$ cat config.mk
export PLATFORM = ihp-sg13g2
export DESIGN_NAME = button_encoder
export DESIGN_NICKNAME = d
export VERILOG_FILES = /design/src/rtl/button_encoder_pkg.sv /design/src/rtl/button_encoder_sync_2ff.sv /design/src/rtl/button_encoder.sv
export SDC_FILE = /design/constraint.sdc
export NUM_CORES = 1
export LEC_CHECK = 0
export BUFFER_PORTS_ARGS = -buffer_cell sg13g2_buf_1
export CAP_MARGIN = 10
export CELL_PAD_IN_SITES_DETAIL_PLACEMENT = 1
export CELL_PAD_IN_SITES_GLOBAL_PLACEMENT = 2
export CORE_ASPECT_RATIO = 1.1
export CORE_UTILIZATION = 40
export DETAILED_ROUTE_END_ITERATION = 10
export PLACE_DENSITY = 0.85
export SKIP_LAST_GASP = 1
export SLEW_MARGIN = 20
export SYNTH_ARGS = -nofsm -noshare
export SYNTH_HDL_FRONTEND = slang
export SYNTH_SLANG_ARGS = --single-unit
$ cat constraint.sdc
create_clock -name CLK -period 1.5 [get_ports CLK]
set_clock_uncertainty 0.05 [all_clocks]
set_input_delay 0.075 -clock CLK [delete_from_list [all_inputs] [get_ports CLK]]
set_output_delay 0.075 -clock CLK [all_outputs]
set_load 0.02 [all_outputs]
$ cat src/rtl/button_encoder_pkg.sv
// button_encoder_pkg: shared state encodings and helpers for the button front end and game controller.
package button_encoder_pkg;

    typedef enum logic [1:0] {
        BTN_IDLE_S,
        BTN_PRESS_DB_S,
        BTN_WAIT_REL_S,
        BTN_REL_DB_S
    } btn_state_e;

    typedef enum logic [2:0] {
        CTRL_IDLE_S,
        CTRL_SHOW_S,
        CTRL_INPUT_S,
        CTRL_WIN_S,
        CTRL_LOSE_S
    } ctrl_state_e;

    function automatic logic is_onehot(input logic [3:0] v);
        return (v != 4'd0) && ((v & (v - 4'd1)) == 4'd0);
    endfunction

    function automatic logic [1:0] enc4(input logic [3:0] v);
        return v[3] ? 2'd3 : v[2] ? 2'd2 : v[1] ? 2'd1 : 2'd0;
    endfunction

    function automatic int cnt_width(input longint a, input longint b);
        return $clog2((a > b ? a : b) + 1);
    endfunction

endpackage

$ cat src/rtl/button_encoder_sync_2ff.sv
// sync_2ff: two-flop synchronizer for asynchronous inputs, reset to zero.
module sync_2ff #(
    parameter int W = 1
) (
    input  logic         clk_i,
    input  logic         rst_i,
    input  logic [W-1:0] d_i,
    output logic [W-1:0] q_o
);

    logic [W-1:0] meta_q;
    logic [W-1:0] sync_q;

    always_ff @(posedge clk_i) begin
        if (rst_i) begin
            meta_q <= '0;
            sync_q <= '0;
        end else begin
            meta_q <= d_i;
            sync_q <= meta_q;
        end
    end

    assign q_o = sync_q;

endmodule

$ cat src/rtl/button_encoder.sv
// button_encoder: debounces four colour buttons into a key strobe for the game controller.
// START_HOLD_EN adds a long single-button hold that raises START_GAME.
module button_encoder
    import button_encoder_pkg::*;
#(
    parameter logic [15:0] DEBOUNCE_CYCLES = 16'd50000,
    parameter logic [23:0] HOLD_CYCLES     = 24'd10000000
) (
    input  logic       CLK,
    input  logic       RST,
    input  logic [3:0] BTN,
    input  logic       ENABLE,
    output logic [1:0] KEY,
    output logic       KEY_VALID,
    output logic       START_GAME
);

    localparam int CNT_W = cnt_width(longint'(DEBOUNCE_CYCLES), longint'(HOLD_CYCLES));
    localparam logic [CNT_W-1:0] DB_LAST  = CNT_W'(DEBOUNCE_CYCLES - 16'd1);
    localparam logic [CNT_W-1:0] REL_LAST = DB_LAST - CNT_W'(1);

    logic [3:0]       s;
    btn_state_e       state_q;
    logic [3:0]       cand_q;
    logic [CNT_W-1:0] cnt_q;
    logic [CNT_W-1:0] cnt_d;
    logic [1:0]       key_q;
    logic             kv_q;

    sync_2ff #(.W(4)) u_sync (
        .clk_i(CLK),
        .rst_i(RST),
        .d_i  (BTN),
        .q_o  (s)
    );

    always_comb cnt_d = (&cnt_q) ? cnt_q : cnt_q + CNT_W'(1);

`ifdef START_HOLD_EN
    localparam logic [CNT_W-1:0] HOLD_LAST = CNT_W'(HOLD_CYCLES - 24'd1);

    logic [CNT_W-1:0] hold_q;
    logic [CNT_W-1:0] hold_d;
    logic             armed_q;
    logic             done_q;
    logic             sg_q;

    always_comb hold_d = (&hold_q) ? hold_q : hold_q + CNT_W'(1);
`endif

    always_ff @(posedge CLK) begin
        if (RST) begin
            state_q <= BTN_IDLE_S;
            cand_q  <= '0;
            cnt_q   <= '0;
            key_q   <= 2'b00;
            kv_q    <= 1'b0;
`ifdef START_HOLD_EN
            hold_q  <= '0;
            armed_q <= 1'b0;
            done_q  <= 1'b0;
            sg_q    <= 1'b0;
`endif
        end else begin
            kv_q <= 1'b0;
`ifdef START_HOLD_EN
            sg_q <= 1'b0;
`endif
            case (state_q)
                BTN_IDLE_S: begin
                    if (s != 4'd0) begin
                        cand_q  <= s;
                        cnt_q   <= '0;
                        state_q <= BTN_PRESS_DB_S;
                    end
                end
                BTN_PRESS_DB_S: begin
                    if (s == 4'd0) begin
                        state_q <= BTN_IDLE_S;
                    end else if (s != cand_q) begin
                        cand_q <= s;
                        cnt_q  <= '0;
                    end else if (cnt_q >= DB_LAST) begin
                        state_q <= BTN_WAIT_REL_S;
`ifdef START_HOLD_EN
                        hold_q  <= '0;
                        done_q  <= 1'b0;
                        armed_q <= is_onehot(cand_q);
`endif
                        // Chords are swallowed here: no KEY update, but release is still awaited.
                        if (is_onehot(cand_q)) begin
                            key_q <= enc4(cand_q);
                            kv_q  <= ENABLE;
                        end
                    end else begin
                        cnt_q <= cnt_d;
                    end
                end
                BTN_WAIT_REL_S: begin
                    if (s == 4'd0) begin
                        cnt_q   <= '0;
                        state_q <= BTN_REL_DB_S;
                    end
`ifdef START_HOLD_EN
                    else if (armed_q && !done_q && s == cand_q) begin
                        if (hold_q >= HOLD_LAST) begin
                            sg_q   <= 1'b1;
                            done_q <= 1'b1;
                        end else begin
                            hold_q <= hold_d;
                        end
                    end
`endif
                end
                BTN_REL_DB_S: begin
                    // The WAIT_REL sample that saw zero counts as the first stable sample.
                    if (s != 4'd0) begin
                        state_q <= BTN_WAIT_REL_S;
                    end else if (cnt_q >= REL_LAST) begin
                        state_q <= BTN_IDLE_S;
`ifdef START_HOLD_EN
                        armed_q <= 1'b0;
`endif
                    end else begin
                        cnt_q <= cnt_d;
                    end
                end
                default: state_q <= BTN_IDLE_S;
            endcase
        end
    end

    assign KEY       = key_q;
    assign KEY_VALID = kv_q;
`ifdef START_HOLD_EN
    assign START_GAME = sg_q;
`else
    assign START_GAME = 1'b0;
`endif

endmodule

Word-level counts from Yosys, hierarchy flattened
Cells that the tools add are included.

word-level totals
  input port bits = 7
  flip-flop bits (word level) = 41
  word-level logic and storage cells = 68
  output and inout port bits = 4

cells by class
  muxes and demuxes = 24
  add/sub/neg operators = 2
  $lt $le $gt $ge = 2
  eq/ne operators = 14
  reductions and logical operators = 13
  bitwise gates (word level) = 6

operators with widths
  kind                                                                  count
  two-way mux 24 bit                                                    8
  one-hot mux 24 bit (4 select lines)                                   1
  greater-or-equal comparator 24 x 16 -> 1 bit (second input constant)  2
  adder 24 x 1 -> 24 bit (second input constant)                        1
  AND reduction 24 bit                                                  1
  two-way mux 2 bit                                                     9
  two-way mux 4 bit                                                     3
  != test 2 bit (second input constant)                                 6
  != test 3 bit (second input constant)                                 4
  AND reduction 5 bit                                                   2
  logical NOT 4 bit                                                     2
  one-hot mux 2 bit (4 select lines)                                    1
  one-hot mux 4 bit (2 select lines)                                    1
  nonzero test 4 bit                                                    2
  AND reduction 6 bit                                                   1
  OR reduction 6 bit                                                    1
  NOT 1 bit                                                             5
  AND 4 bit                                                             1
  == test 2 bit (second input constant)                                 2
  != test 4 bit                                                         1
  AND reduction 4 bit                                                   1
  subtractor 4 x 1 -> 4 bit (second input constant)                     1
  == test 2 x 1 -> 1 bit (second input constant)                        1
  logical NOT 2 bit                                                     1
  3 further kinds                                                       3

Logic depth before layout (Yosys ltp)
Gate-level depths: netlist (run 1).

  depth after elaboration = 6
  depth in mapped cells = 8
  depth with buffers taken out = 6

Modules after synthesis
A second synthesis (run 1) with hierarchy kept.

second synthesis, totals
  cells, all modules = 269
  area total of the unflattened synthesis = 4251.1 µm²

modules (own cells, without submodules)
  module          seq. area each (µm²)  cells each  area each (µm²)  instances
  button_encoder  1616.6                252         3779.4           1
  sync_2ff        391.9                 17          471.7            1

Worst setup path after synthesis (run 1)
OpenSTA, ideal clock, no wires.

  path kind = register to register
  start = register cnt_q[5]
  end = register cnt_q[1]
  buffers on the path = 1
  setup slack = 0.138 ns
  data required time = 1.312 ns
  cell stages (with the launch flop) = 8
  setup time = 0.138 ns
  clock period less this slack = 1.362 ns
  arrival time = 1.174 ns
  path through = dfrbpq_1 nand4_1 nor4_2 and2_1 buf_8 nand2b_1 o21ai_1 a221oi_1

between the ends
  longest elaborated chain between the ends = 6
  elaborated cells on any way between the ends = 13
  those cells by class = order compare (2); eq/ne (2); mux (7); reduce/logical (2)

ends and longest elaborated chain
  element                                                                                               RTL line               source
  from (decl)                                                                                           button_encoder.sv:25   logic [CNT_W-1:0] cnt_q;
  from (signal assigned)                                                                                button_encoder.sv:96   cnt_q <= cnt_d;
  from (signal assigned)                                                                                button_encoder.sv:125  cnt_q <= cnt_d;
  parallel branches: the longest is 6 deep, another holds greater-or-equal comparator 24 x 16 -> 1 bit  -

Parallel ways; which one is timed is not known. The select of a mux whose other input is x is not followed.
A chain may end at the register's enable or synchronous reset.

Worst setup path in the final report (run 1)
  start = register cnt_q[10]
  end = register cnt_q[9]

Same word-level chain as after synthesis.

==> impl_metrics.prom, run 1 <==
# TYPE chip_impl_metric gauge
chip_impl_metric{name="pre_cts_ws",unit="ps"} -34.9
chip_impl_metric{name="dp_hpwl",unit="um"} 5530
chip_impl_metric{name="number_of_rows_created_at_floorplan",unit=""} 27
chip_impl_metric{name="final-setup-viol-count",unit=""} 0
chip_impl_metric{name="count_of_clock_tree_sinks",unit=""} 41
chip_impl_metric{name="critical-path-max-stage-delay",unit="ps"} 190
chip_impl_info{name="crit-reg2reg-launch",value="cnt_q[10]$_SDFFE_PP0P_"} 1
chip_impl_info{name="hold_path.class",value="input pin to flop"} 1
chip_impl_info{name="setup.worst_path.start_class",value="flop"} 1
chip_impl_metric{name="synth-compound-area-share",unit="%"} 12.7
chip_impl_metric{name="number_of_antenna_violations_at_the_first_check_in_global_routing",unit=""} 0
chip_impl_info{name="most_frequent_cells_in_the_layout",value="buf_1 (46), tiehi (41), inv_1 (31)"} 1
chip_impl_info{name="status",value="finished, final reports clean"} 1
chip_impl_info{name="startpoint",value="cnt_q[10]$_SDFFE_PP0P_"} 1
chip_impl_metric{name="ff2ff_path_depth",unit=""} 9
chip_impl_info{name="cts_tree",value="done"} 1
chip_impl_metric{name="drv_fanout",unit=""} 0
chip_impl_metric{name="instances_no_fill",unit=""} 344
chip_impl_info{name="worst_path_most_repeated_cell",value="buf_1"} 1
chip_impl_metric{name="via_to_cell_ratio",unit=""} 5.56
chip_impl_metric{name="largest_net_degree_at_the_start_of_global_routing",unit=""} 9
chip_impl_info{name="largest_family_of_logic_cells_by_synthesized_area",value="simple AND/OR/NAND/NOR gates"} 1
chip_impl_metric{name="timing.critical_path.depth",unit=""} 9
chip_impl_info{name="setup.worst_path.end",value="cnt_q[9]$_SDFFE_PP0P_"} 1
chip_impl_metric{name="metal3RoutedLength",unit="um"} 3000
chip_impl_info{name="cpLargestDelayFamily",value="simple AND/OR/NAND/NOR gates"} 1
chip_impl_metric{name="synth.mux.area_fraction",unit="%"} 2.27
chip_impl_metric{name="clock_latency",unit="ps"} 230
chip_impl_metric{name="globalRoute.totalOverflow",unit=""} 0
chip_impl_metric{name="total_routed_length",unit="um"} 7210
chip_impl_metric{name="xor_xnor_portion_of_the_synthesized_cell_area",unit="%"} 2.18
chip_impl_metric{name="seq_area_frac_synth",unit="%"} 50.2
chip_impl_metric{name="ir_drop",unit="uV"} 4020
chip_impl_metric{name="clock.fmax",unit="MHz"} 711
chip_impl_metric{name="die_w",unit="um"} 130
chip_impl_metric{name="post_route_cells_drive_above_1_share",unit="%"} 13.1
chip_impl_metric{name="drv.max_cap_violation_count",unit=""} 0
chip_impl_metric{name="syn_area_per_cell",unit="um^2"} 16.7
chip_impl_metric{name="timing.max_slew.rel_slack",unit="%"} 89.3
chip_impl_metric{name="placed_area",unit="um^2"} 4520
chip_impl_metric{name="num-nets-final",unit=""} 346
chip_impl_metric{name="quantity_of_i_o_buffers_inserted_on_ports",unit=""} 9
chip_impl_metric{name="core_region_area",unit="um^2"} 9700
chip_impl_metric{name="max-clock-path-buffers",unit=""} 2
chip_impl_metric{name="cellPowerDensity",unit="nW/um^2"} 430
chip_impl_metric{name="placed_cells_incl_taps",unit=""} 314
chip_impl_metric{name="die_h",unit="um"} 140
chip_impl_metric{name="num_antenna_cells",unit=""} 0
chip_impl_metric{name="yosys_register_bits",unit=""} 41
chip_impl_metric{name="power_leakage",unit="nW"} 278
chip_impl_metric{name="initial_utilization",unit="%"} 41.2
chip_impl_metric{name="path_buf_inv",unit=""} 3
chip_impl_metric{name="io_pins",unit=""} 11
chip_impl_metric{name="routedLengthmetal2",unit="um"} 4110
chip_impl_metric{name="synth.lib_cells_used.distinct",unit=""} 33
chip_impl_metric{name="synth-simple-area-share",unit="%"} 25.9
chip_impl_metric{name="numCtsBuffers",unit=""} 9
chip_impl_info{name="grt_setup_unrepaired",value="true"} 1
chip_impl_metric{name="area_growth_syn_to_layout",unit="%"} 24.2
chip_impl_metric{name="drv_slew",unit=""} 0
chip_impl_metric{name="critPathRequiredTime",unit="ps"} 1540
chip_impl_info{name="clock_tree_root_driver_cell",value="buf_4"} 1
chip_impl_metric{name="metal4_length",unit="um"} 102
chip_impl_metric{name="netlist_area",unit="um^2"} 4000
chip_impl_metric{name="replace_congestion",unit=""} 0.457
chip_impl_metric{name="final.setup.worst_slack",unit="ps"} 92.9
chip_impl_metric{name="timing.final.crit_share",unit="%"} 93.8
chip_impl_metric{name="drt-wirelength-per-cell",unit="um"} 21.0
chip_impl_metric{name="wire_length_of_the_first_global_routing_pass",unit="um"} 12400
chip_impl_metric{name="vias",unit=""} 1913
chip_impl_metric{name="n_tap_cell",unit=""} 0
chip_impl_metric{name="clock_tree.htree_level_count",unit=""} 3
chip_impl_metric{name="r2r_slack",unit="ps"} 90
chip_impl_metric{name="finalInstanceArea",unit="um^2"} 4970
chip_impl_metric{name="critical_path_arrival",unit="ps"} 1450
chip_impl_info{name="mostFrequentLayoutCell",value="buf_1"} 1
chip_impl_metric{name="post-route-drc-count",unit=""} 0
chip_impl_info{name="timing_worst_setup_path_type",value="flop to flop"} 1
chip_impl_metric{name="fp.dieArea",unit="um^2"} 18200
chip_impl_metric{name="detailedRoute.firstIterationViolations",unit=""} 87
chip_impl_info{name="critical_path.slowest_cell",value="dfrbpq_1"} 1
chip_impl_metric{name="tightest_slew",unit="ps"} 268
chip_impl_info{name="synthFlopType",value="dfrbpq_1"} 1
chip_impl_metric{name="worstPathMaxFanout",unit=""} 4
chip_impl_info{name="crit_path_cell_trace",value="nor4_2 > buf_1 > nor2_1 > or3_1 > a21oi_2 > buf_1 > nand3_1 > buf_4 > a221oi_1"} 1
chip_impl_metric{name="ant_nets",unit=""} 0
chip_impl_metric{name="globalRouteTotalUtil",unit="%"} 5.95
chip_impl_info{name="critical_path.reg2reg.endpoint",value="cnt_q[9]$_SDFFE_PP0P_"} 1
chip_impl_metric{name="postSynthCellCount",unit=""} 239
chip_impl_metric{name="min_period",unit="ps"} 1410
chip_impl_metric{name="clkSlewWorstSetupHoldPaths",unit="ps"} 40
chip_impl_metric{name="via_count_of_the_first_global_routing_pass",unit=""} 2140
chip_impl_info{name="worstSetupEndpointType",value="flop"} 1
chip_impl_metric{name="detail_route.first_pass.iterations",unit=""} 4
chip_impl_metric{name="final-hold-violation-count",unit=""} 0
chip_impl_metric{name="yosysWarnings",unit=""} 1
## layout make-up
type	instances	area [um^2]
timing repair buffer	60	561
fill	688	4730
inverter	24	131
multi-input combinational	161	1770
clock buffer	9	131
tie	42	305
clock inverter	7	38.1
sequential	41	2030
## per-stage QoR
stage / total power, mW / utilization, % / hold slack (ps) / setup TNS [ps]
floorplan: 1.60 / - / 115 / 0
global placement: 1.64 / 46.6 / 172 / -12.2
detailed placement: 1.65 / 46.6 / 175 / -121
CTS: 2.15 / 49.4 / 19.9 / 0
global route: 2.22 / 51.2 / 29.6 / -170
finish: 2.14 / 51.2 / 27.1 / 0
## repair_timing
| action | CTS | global route |
|---|---|---|
| endpoints found under the hold margin | 5 | 0 |
| resized for setup | 2 | 27 |
| endpoints found under the setup margin | 14 | 25 |
| pin swaps | 0 | 12 |
| gates cloned | 0 | 0 |
| setup buffers | 0 | 9 |
| hold buffers | 5 | 0 |
## worst min path at each step
stage	start	end	slack, ps	cells after the start
after global placement	BTN[0]	u_sync.meta_q[0]$_SDFF_PP0_	170	2
final	RST	cnt_q[0]$_SDFFE_PP0P_	30	2
after CTS	RST	cnt_q[0]$_SDFFE_PP0P_	20	2
after floorplan	BTN[0]	u_sync.meta_q[0]$_SDFF_PP0_	120	1
after detailed placement	BTN[3]	u_sync.meta_q[3]$_SDFF_PP0_	170	2
after global routing	RST	cnt_q[0]$_SDFFE_PP0P_	30	2
## cells by family after synthesis
| family | after synthesis |
|---|---|
| compound gates | 45 |
| simple gates | 105 |
| flops | 41 |
| mux | 5 |
| other cells | 2 |
| xor+xnor | 6 |
| buf+inv | 35 |
## worst reg2reg max path: stages, from the launching register on
cell      delay (ps)
dfrbpq_1         190
nor4_2           170
buf_1            100
nor2_1            50
or3_1            160
a21oi_2          130
buf_1            100
nand3_1           80
buf_4            110
a221oi_1         140
## routing by layer
metal   vias up  global-route usage [%]  share of wire (%)
Metal1     1054                       -                  -
Metal2      843                    15.8                 57
Metal3       16                    8.98                 42
Metal4        0                       0                1.4
Metal5        -                       0                  0
## state kept, by name, indices dropped and copies added (netlist names)
register and count:
cnt_q 24, KEY 2, u_sync.q_o 4, cand_q 4, KEY_VALID 1, state_q 2, u_sync.meta_q 4
## where the power goes
| part | switching, mW | total (mW) | internal [mW] |
|---|---|---|---|
| logic | 0.0858 | 0.148 | 0.0624 |
| clock network | 0.255 | 0.489 | 0.234 |
| registers | 0.00539 | 1.50 | 1.49 |
## Yosys cell counts, types with 4 or more instances
master / instances / share of area (%)
a221oi_1: 16 / 5.8
and2_1: 14 / 3.2
buf_1: 6 / 1.1
dfrbpq_1: 41 / 50
inv_1: 24 / 3.3
mux2_1: 5 / 2.3
nand2_1: 11 / 2.0
nand2b_1: 4 / 0.91
nand3_1: 13 / 2.9
nand4_1: 13 / 3.5
nor2_1: 8 / 1.5
nor2b_1: 12 / 2.7
nor3_1: 11 / 2.5
nor4_1: 6 / 1.6
o21ai_1: 23 / 5.2
xnor2_1: 5 / 1.8
(Power assumes the default switching activity.)
==> run 2: changes to the inputs <==
--- a/config.mk
+++ b/config.mk
@@ -5,6 +5,7 @@
 export SDC_FILE = /design/constraint.sdc
 export NUM_CORES = 1
 export LEC_CHECK = 0
+export ABC_AREA = 1
 export BUFFER_PORTS_ARGS = -buffer_cell sg13g2_buf_1
 export CAP_MARGIN = 10
 export CELL_PAD_IN_SITES_DETAIL_PLACEMENT = 1
@@ -12,7 +13,7 @@
 export CORE_ASPECT_RATIO = 1.1
 export CORE_UTILIZATION = 40
 export DETAILED_ROUTE_END_ITERATION = 10
-export PLACE_DENSITY = 0.85
+export PLACE_DENSITY = 0.86
 export SKIP_LAST_GASP = 1
 export SLEW_MARGIN = 20
 export SYNTH_ARGS = -nofsm -noshare
==> impl_metrics.prom, run 2 <==
# TYPE chip_impl_metric gauge
chip_impl_metric{name="replace_congestion",unit=""} 0.453
chip_impl_metric{name="number_of_antenna_violations_at_the_first_check_in_global_routing",unit=""} 0
chip_impl_metric{name="seq_area_frac_synth",unit="%"} 48.9
chip_impl_metric{name="power_leakage",unit="nW"} 258
chip_impl_metric{name="storage_element_area",unit="um^2"} 2020
chip_impl_metric{name="post-route-drc-count",unit=""} 0
chip_impl_metric{name="number_of_rows_created_at_floorplan",unit=""} 27
chip_impl_metric{name="cellPowerDensity",unit="nW/um^2"} 427
chip_impl_metric{name="multiInputGateArea",unit="um^2"} 1800
chip_impl_metric{name="via_count_of_the_first_global_routing_pass",unit=""} 2135
chip_impl_metric{name="critical-path-max-stage-delay",unit="ps"} 200
chip_impl_metric{name="filler_cell_count",unit=""} 707
chip_impl_metric{name="fp.dieArea",unit="um^2"} 18600
chip_impl_metric{name="whs",unit="ps"} 52.9
chip_impl_metric{name="critical_path_arrival",unit="ps"} 1790
chip_impl_info{name="crit_path_cell_trace",value="nand2_2 > nor2_2 > nand4_1 > buf_2 > nor3_2 > nand3_1 > nor3_2 > nand3_1 > nor3_2 > nand3_1 > buf_4 > buf_8 > nand2_2 > nand2_2 > a21oi_2"} 1
chip_impl_metric{name="tightest_slew",unit="ps"} 288
chip_impl_metric{name="clkSlewWorstSetupHoldPaths",unit="ps"} 50
chip_impl_info{name="hold_path.class",value="input pin to flop"} 1
chip_impl_info{name="clock_tree_root_driver_cell",value="buf_4"} 1
chip_impl_metric{name="power",unit="mW"} 2.30
chip_impl_metric{name="initial_utilization",unit="%"} 41.9
chip_impl_info{name="grt_setup_unrepaired",value="true"} 1
chip_impl_metric{name="vias",unit=""} 1999
chip_impl_info{name="violations",value="negative setup slack"} 1
chip_impl_metric{name="total_routed_length",unit="um"} 7690
chip_impl_metric{name="yosysWarnings",unit=""} 1
chip_impl_metric{name="netlist_area",unit="um^2"} 4110
chip_impl_metric{name="globalRoute.totalOverflow",unit=""} 0
chip_impl_info{name="reg_with_most_ffs",value="cnt_q"} 1
chip_impl_metric{name="finished_core_util",unit="%"} 54.9
chip_impl_metric{name="num_antenna_cells",unit=""} 0
chip_impl_metric{name="die_h",unit="um"} 141
chip_impl_metric{name="timing.final.crit_share",unit="%"} 116
chip_impl_metric{name="final.setup.worst_slack",unit="ps"} -233
chip_impl_metric{name="n_tap_cell",unit=""} 0
chip_impl_metric{name="die_w",unit="um"} 132
chip_impl_info{name="mostFrequentLayoutCell",value="buf_1"} 1
chip_impl_info{name="critical_path.slowest_cell",value="dfrbpq_2"} 1
chip_impl_info{name="top_cells_by_count_synth",value="dfrbpq_1 (41), nand2_1 (38), inv_1 (31), nand2_2 (22), a21oi_1 (19)"} 1
chip_impl_metric{name="detail_route.first_pass.iterations",unit=""} 4
chip_impl_metric{name="drv.max_cap_violation_count",unit=""} 0
chip_impl_metric{name="dp_hpwl",unit="um"} 5380
chip_impl_metric{name="syn_area_per_cell",unit="um^2"} 15.9
chip_impl_metric{name="final-setup-viol-count",unit=""} 26
chip_impl_info{name="synth_top_cells_by_area",value="dfrbpq_1 (49%), nand2_1 (6.7%), nand2_2 (5.8%), a21oi_1 (4.2%), inv_1 (4.1%)"} 1
chip_impl_metric{name="min_period",unit="ps"} 1730
chip_impl_metric{name="drv_fanout",unit=""} 0
chip_impl_metric{name="via_to_cell_ratio",unit=""} 4.97
chip_impl_metric{name="count_of_clock_tree_sinks",unit=""} 41
chip_impl_metric{name="critPathRequiredTime",unit="ps"} 1560
chip_impl_metric{name="largest_net_degree_at_the_start_of_global_routing",unit=""} 9
chip_impl_metric{name="area_growth_syn_to_layout",unit="%"} 30.8
chip_impl_info{name="synth.most_common_cell",value="dfrbpq_1"} 1
chip_impl_metric{name="ant_nets",unit=""} 0
chip_impl_metric{name="postSynthCellCount",unit=""} 259
chip_impl_metric{name="max_reg_flops",unit=""} 24
chip_impl_info{name="setup.worst_path.start_class",value="flop"} 1
chip_impl_metric{name="quantity_of_i_o_buffers_inserted_on_ports",unit=""} 9
chip_impl_metric{name="drt-wirelength-per-cell",unit="um"} 19.1
chip_impl_metric{name="timing.max_slew.rel_slack",unit="%"} 88.5
chip_impl_metric{name="synth.lib_cells_used.distinct",unit=""} 29
chip_impl_info{name="timing_worst_setup_path_type",value="flop to flop"} 1
chip_impl_info{name="synthFlopType",value="dfrbpq_1"} 1
chip_impl_metric{name="yosys_register_bits",unit=""} 41
chip_impl_metric{name="globalRouteTotalUtil",unit="%"} 6.04
chip_impl_metric{name="numCtsBuffers",unit=""} 9
chip_impl_metric{name="clock_latency",unit="ps"} 230
chip_impl_metric{name="synth.top_cell.area_share",unit="%"} 48.9
chip_impl_metric{name="post_route_cells_drive_above_1_share",unit="%"} 20.9
chip_impl_info{name="worstSetupEndpointType",value="flop"} 1
chip_impl_metric{name="clock.fmax",unit="MHz"} 577
chip_impl_metric{name="num-nets-final",unit=""} 404
chip_impl_metric{name="final-hold-violation-count",unit=""} 0
chip_impl_metric{name="io_pins",unit=""} 11
chip_impl_metric{name="core_region_area",unit="um^2"} 9800
chip_impl_info{name="status",value="finished with violations"} 1
chip_impl_info{name="most_frequent_cells_in_the_layout",value="buf_1 (76), tiehi (41), dfrbpq_1 (35), inv_1 (35), nand2_1 (34)"} 1
chip_impl_metric{name="drv_slew",unit=""} 0
chip_impl_metric{name="detailedRoute.firstIterationViolations",unit=""} 74
chip_impl_info{name="cts_tree",value="done"} 1
chip_impl_metric{name="wire_length_of_the_first_global_routing_pass",unit="um"} 12500
chip_impl_metric{name="max-clock-path-buffers",unit=""} 2
chip_impl_info{name="area_leader_netlist",value="dfrbpq_1"} 1
chip_impl_metric{name="worstPathMaxFanout",unit=""} 8
chip_impl_metric{name="ir_drop",unit="uV"} 3050
chip_impl_metric{name="clock_tree.htree_level_count",unit=""} 3
==> run 2: cell count changes after synthesis, sizes merged, moves of 3 or more <==
cell    change
mux2        -5
nor2        +3
and2       -14
nor4        -6
xor2        +4
a21oi      +24
xnor2       +5
o21ai      -12
nand2      +49
nand4      -11
a221oi     -15
nand3       -6
inv         +7
==> run 2: kinds of logic after synthesis <==
kind of cell	after synthesis	synth area share, %
simple gates	117	25.8
compound gates	43	11.1
flops	41	48.9
buf+inv	41	8.57
xor+xnor	15	5.30
other cells	2	0.353
==> run 2: worst max-delay path, delay by kind of cell, from the launching register on <==
kind	cells	cell delay, ps
DFF	1	200
AOI/OAI and AO/OA	1	60
and+or+nand+nor	11	980
buffers and inverters	3	310
==> run 2: cell type report <==
type                    instances  share of cell area (%)
inverters                      31                    3.31
clock inverters                 7                   0.709
multi-input cells             175                    33.4
repair buffers                 97                    16.9
flip-flops and latches         41                    37.6
clock buffers                   9                    2.43
tie cells                      42                    5.67
==> run 2: routing by layer <==
metal   vias to the layer above  wire length (um)  GRT usage (%)
Metal5                        -                 0              0
Metal4                        0               146         0.0773
Metal1                     1104                 -              -
Metal3                       32              3110           8.53
Metal2                      863              4440           16.7
==> run 2: per-stage QoR <==
step / instances / setup TNS (ps) / instance area, um^2 / worst slack (ps)
global route: 402 / -7710 / 5370 / -377
CTS: 398 / -3880 / 5230 / -196
global placement: 361 / -2710 / 4830 / -212
detailed placement: 361 / -3450 / 4830 / -228
finish: 402 / -3800 / 5370 / -233
floorplan: 299 / -4100 / 4400 / -281
==> run 2: report_power, final <==
part           switching (mW)  internal, mW  total, mW
combinational           0.144         0.116      0.260
sequential             0.0121          1.51       1.52
clock                   0.279         0.235      0.514
==> run 2: repair_timing <==
action,in CTS,in global routing
hold buffers,5,0
setup buffers,16,9
pin swaps,5,12
gates resized for setup,8,22
endpoints found under the setup margin,25,29
hold endpoints to repair,5,0
==> run 2: worst paths after layout <==
check / from / to / slack, ps / depth (start not counted)
setup / recovery: cnt_q[2]$_SDFFE_PP0P_ / cnt_q[15]$_SDFFE_PP0P_ / -230 / 15
hold reg to reg: u_sync.meta_q[0]$_SDFF_PP0_ / u_sync.q_o[0]$_SDFF_PP0_ / 210 / 1
setup reg to reg: cnt_q[2]$_SDFFE_PP0P_ / cnt_q[15]$_SDFFE_PP0P_ / -230 / 15
hold / removal: RST / cnt_q[6]$_SDFFE_PP0P_ / 50 / 2
==> run 3: changes to the inputs <==
--- a/config.mk
+++ b/config.mk
@@ -13,9 +13,10 @@
 export CORE_ASPECT_RATIO = 1.1
 export CORE_UTILIZATION = 40
 export DETAILED_ROUTE_END_ITERATION = 10
-export PLACE_DENSITY = 0.86
+export PLACE_DENSITY = 0.85
 export SKIP_LAST_GASP = 1
 export SLEW_MARGIN = 20
 export SYNTH_ARGS = -nofsm -noshare
 export SYNTH_HDL_FRONTEND = slang
+export SYNTH_HIERARCHICAL = 1
 export SYNTH_SLANG_ARGS = --single-unit
==> impl_metrics.prom, run 3 <==
# TYPE chip_impl_metric gauge
chip_impl_metric{name="vias",unit=""} 1848
chip_impl_metric{name="final-setup-viol-count",unit=""} 16
chip_impl_metric{name="timing.final.crit_share",unit="%"} 114
chip_impl_info{name="cpLargestDelayFamily",value="simple AND/OR/NAND/NOR gates"} 1
chip_impl_metric{name="initial_utilization",unit="%"} 41.7
chip_impl_metric{name="min_period",unit="ps"} 1700
chip_impl_metric{name="largest_net_degree_at_the_start_of_global_routing",unit=""} 9
chip_impl_metric{name="yosys_register_bits",unit=""} 41
chip_impl_metric{name="synth.top_cell.area_share",unit="%"} 49.2
chip_impl_metric{name="filler_cell_count",unit=""} 717
chip_impl_info{name="critical_path.slowest_cell",value="dfrbpq_2"} 1
chip_impl_metric{name="globalRouteTotalUtil",unit="%"} 5.79
chip_impl_metric{name="syn_area_per_cell",unit="um^2"} 15.9
chip_impl_metric{name="max-clock-path-buffers",unit=""} 2
chip_impl_metric{name="fp.dieArea",unit="um^2"} 18500
chip_impl_metric{name="quantity_of_i_o_buffers_inserted_on_ports",unit=""} 9
chip_impl_metric{name="critical_path_arrival",unit="ps"} 1770
chip_impl_info{name="setup.worst_path.start_class",value="flop"} 1
chip_impl_metric{name="core_region_area",unit="um^2"} 9800
chip_impl_metric{name="detailedRoute.firstIterationViolations",unit=""} 73
chip_impl_metric{name="dp_hpwl",unit="um"} 5340
chip_impl_metric{name="critPathRequiredTime",unit="ps"} 1560
chip_impl_metric{name="count_of_clock_tree_sinks",unit=""} 41
chip_impl_metric{name="die_h",unit="um"} 141
chip_impl_metric{name="max_reg_flops",unit=""} 24
chip_impl_metric{name="n_tap_cell",unit=""} 0
chip_impl_metric{name="metal3RoutedLength",unit="um"} 2740
chip_impl_metric{name="tightest_slew",unit="ps"} 242
chip_impl_info{name="timing_worst_setup_path_type",value="flop to flop"} 1
chip_impl_metric{name="metal4_length",unit="um"} 113
chip_impl_metric{name="replace_congestion",unit=""} 0.451
chip_impl_info{name="grt_setup_unrepaired",value="true"} 1
chip_impl_info{name="synthFlopType",value="dfrbpq_1"} 1
chip_impl_metric{name="num-nets-final",unit=""} 380
chip_impl_info{name="top_cells_by_count_synth",value="dfrbpq_1 (41), nand2_1 (41), inv_1 (25), nand2_2 (22), nor2_1 (20)"} 1
chip_impl_info{name="violations",value="negative setup slack"} 1
chip_impl_metric{name="clock.fmax",unit="MHz"} 587
chip_impl_metric{name="critical-path-max-stage-delay",unit="ps"} 200
chip_impl_info{name="clock_tree_root_driver_cell",value="buf_4"} 1
chip_impl_metric{name="post_route_cells_drive_above_1_share",unit="%"} 19.8
chip_impl_metric{name="die_w",unit="um"} 131
chip_impl_info{name="reg_with_most_ffs",value="cnt_q"} 1
chip_impl_metric{name="pre_cts_ws",unit="ps"} -239
chip_impl_info{name="area_leader_netlist",value="dfrbpq_1"} 1
chip_impl_metric{name="final-hold-violation-count",unit=""} 0
chip_impl_metric{name="io_pins",unit=""} 11
chip_impl_metric{name="post-route-drc-count",unit=""} 0
chip_impl_metric{name="synth.lib_cells_used.distinct",unit=""} 31
chip_impl_metric{name="power",unit="mW"} 2.16
chip_impl_info{name="worstSetupEndpointType",value="flop"} 1
chip_impl_metric{name="path_buf_inv",unit=""} 3
chip_impl_info{name="synth_top_cells_by_area",value="dfrbpq_1 (49%), nand2_1 (7.3%), nand2_2 (5.9%), xnor2_1 (4.3%), a21oi_2 (3.6%)"} 1
chip_impl_metric{name="timing.max_slew.rel_slack",unit="%"} 90.4
chip_impl_metric{name="num_antenna_cells",unit=""} 0
chip_impl_metric{name="drv_fanout",unit=""} 0
chip_impl_metric{name="via_count_of_the_first_global_routing_pass",unit=""} 2031
chip_impl_metric{name="numCtsBuffers",unit=""} 9
chip_impl_info{name="crit_path_cell_trace",value="nand2_2 > nor3_2 > nand4_1 > buf_2 > nor3_2 > nand4_1 > nor3_2 > nand4_1 > buf_2 > buf_8 > nand2_2 > nand2_1 > a21oi_2"} 1
chip_impl_metric{name="detail_route.first_pass.iterations",unit=""} 4
chip_impl_metric{name="yosysWarnings",unit=""} 4
chip_impl_metric{name="postSynthCellCount",unit=""} 257
chip_impl_metric{name="ir_drop",unit="uV"} 3100
chip_impl_info{name="hold_path.class",value="input pin to flop"} 1
chip_impl_info{name="most_frequent_cells_in_the_layout",value="buf_1 (61), tiehi (41), dfrbpq_1 (36)"} 1
chip_impl_metric{name="seq_area_frac_synth",unit="%"} 49.2
chip_impl_metric{name="drv.max_cap_violation_count",unit=""} 0
chip_impl_metric{name="clkSlewWorstSetupHoldPaths",unit="ps"} 50
chip_impl_info{name="mostFrequentLayoutCell",value="buf_1"} 1
chip_impl_metric{name="routedLengthmetal2",unit="um"} 4170
chip_impl_metric{name="area_growth_syn_to_layout",unit="%"} 25.5
chip_impl_metric{name="timing.setup.tns",unit="ps"} -2960
chip_impl_metric{name="total_routed_length",unit="um"} 7020
chip_impl_metric{name="final.setup.worst_slack",unit="ps"} -203
chip_impl_metric{name="cellPowerDensity",unit="nW/um^2"} 422
chip_impl_metric{name="clock_latency",unit="ps"} 230
chip_impl_metric{name="drt-wirelength-per-cell",unit="um"} 18.6
chip_impl_metric{name="ant_nets",unit=""} 0
chip_impl_metric{name="number_of_antenna_violations_at_the_first_check_in_global_routing",unit=""} 0
chip_impl_metric{name="power_leakage",unit="nW"} 272
chip_impl_info{name="status",value="finished with violations"} 1
chip_impl_metric{name="worstPathMaxFanout",unit=""} 8
chip_impl_metric{name="wire_length_of_the_first_global_routing_pass",unit="um"} 12000
chip_impl_metric{name="globalRoute.totalOverflow",unit=""} 0
chip_impl_metric{name="whs",unit="ps"} 100
chip_impl_metric{name="number_of_rows_created_at_floorplan",unit=""} 27
chip_impl_metric{name="clock_tree.htree_level_count",unit=""} 3
chip_impl_metric{name="via_to_cell_ratio",unit=""} 4.89
chip_impl_metric{name="netlist_area",unit="um^2"} 4090
chip_impl_metric{name="drv_slew",unit=""} 0
chip_impl_info{name="cts_tree",value="done"} 1
==> run 3: cell types whose count changed in the layout (fill, tap and decap cells not counted), moves of 4 or more <==
cell	before	now
buf_1	76	61
nand3_1	7	2
a21oi_1	18	10
buf_8	6	2
and3_1	1	10
inv_1	35	31
nand2_2	26	30
nor2_1	7	19
nor2_2	5	1
==> run 3: metrics by stage <==
stage	instances	cell area [um^2]	util, %
2_1_floorplan	296	4380	-
3_3_place_gp	345	4670	47.7
3_5_place_dp	345	4670	47.7
4_1_cts	374	5040	51.4
5_1_grt	378	5130	52.4
6_report	378	5130	52.4
==> run 3: power by group <==
group,switching [mW],internal [mW]
sequential,0.0115,1.51
combinational,0.0940,0.0549
clock,0.263,0.234
==> run 3: final cells by class <==
class                           instances  area (um^2)  share of cell area, %
Multi-Input combinational cell        178         1850                   36.0
Clock inverter                          7         38.1                  0.743
Clock buffer                            9          131                   2.55
Timing Repair Buffer                   76          655                   12.8
Sequential cell                        41         2020                   39.3
Tie cell                               42          305                   5.94
Inverter                               25          138                   2.69
==> run 3: cells by family after synthesis <==
group | synth area share [%]
compound gates | 9.90
xor+xnor | 5.33
buf+inv | 7.02
flops | 49.2
other cells | 0.533
simple gates | 28.1
==> run 3: final timing paths <==
path	from	slack [ps]	endpoint	cells past startpoint
setup / recovery	cnt_q[3]$_SDFFE_PP0P_	-200	cnt_q[6]$_SDFFE_PP0P_	13
hold / removal	RST	100	KEY[0]$_SDFFE_PP0P_	4
setup reg to reg	cnt_q[3]$_SDFFE_PP0P_	-200	cnt_q[6]$_SDFFE_PP0P_	13
hold reg to reg	u_sync/meta_q[3]$_SDFF_PP0_	210	u_sync/q_o[3]$_SDFF_PP0_	2
==> run 3: per-layer routing <==
layer,track usage [%],up-vias,part of all wire [%]
Metal1,-,1057,-
Metal2,15.8,774,59
Metal3,8.25,17,39
Metal4,0.155,0,1.6
Metal5,0,-,0
==> run 3: worst register-to-register path: stages (launching register included) <==
cell and delay [ps]:
dfrbpq_2 200, nand2_2 60, nor3_2 120, nand4_1 110, buf_2 110, nor3_2 80, nand4_1 200, nor3_2 140
nand4_1 130, buf_2 130, buf_8 100, nand2_2 30, nand2_1 60, a21oi_2 70
==> run 3: repair_timing <==
action                                  in CTS  in global routing
endpoints found under the setup margin      24                 26
resized for setup                           13                 10
pin swaps                                    3                  2
setup buffers                                8                  4
hold endpoints to repair                     5                  0
hold buffers                                 5                  0
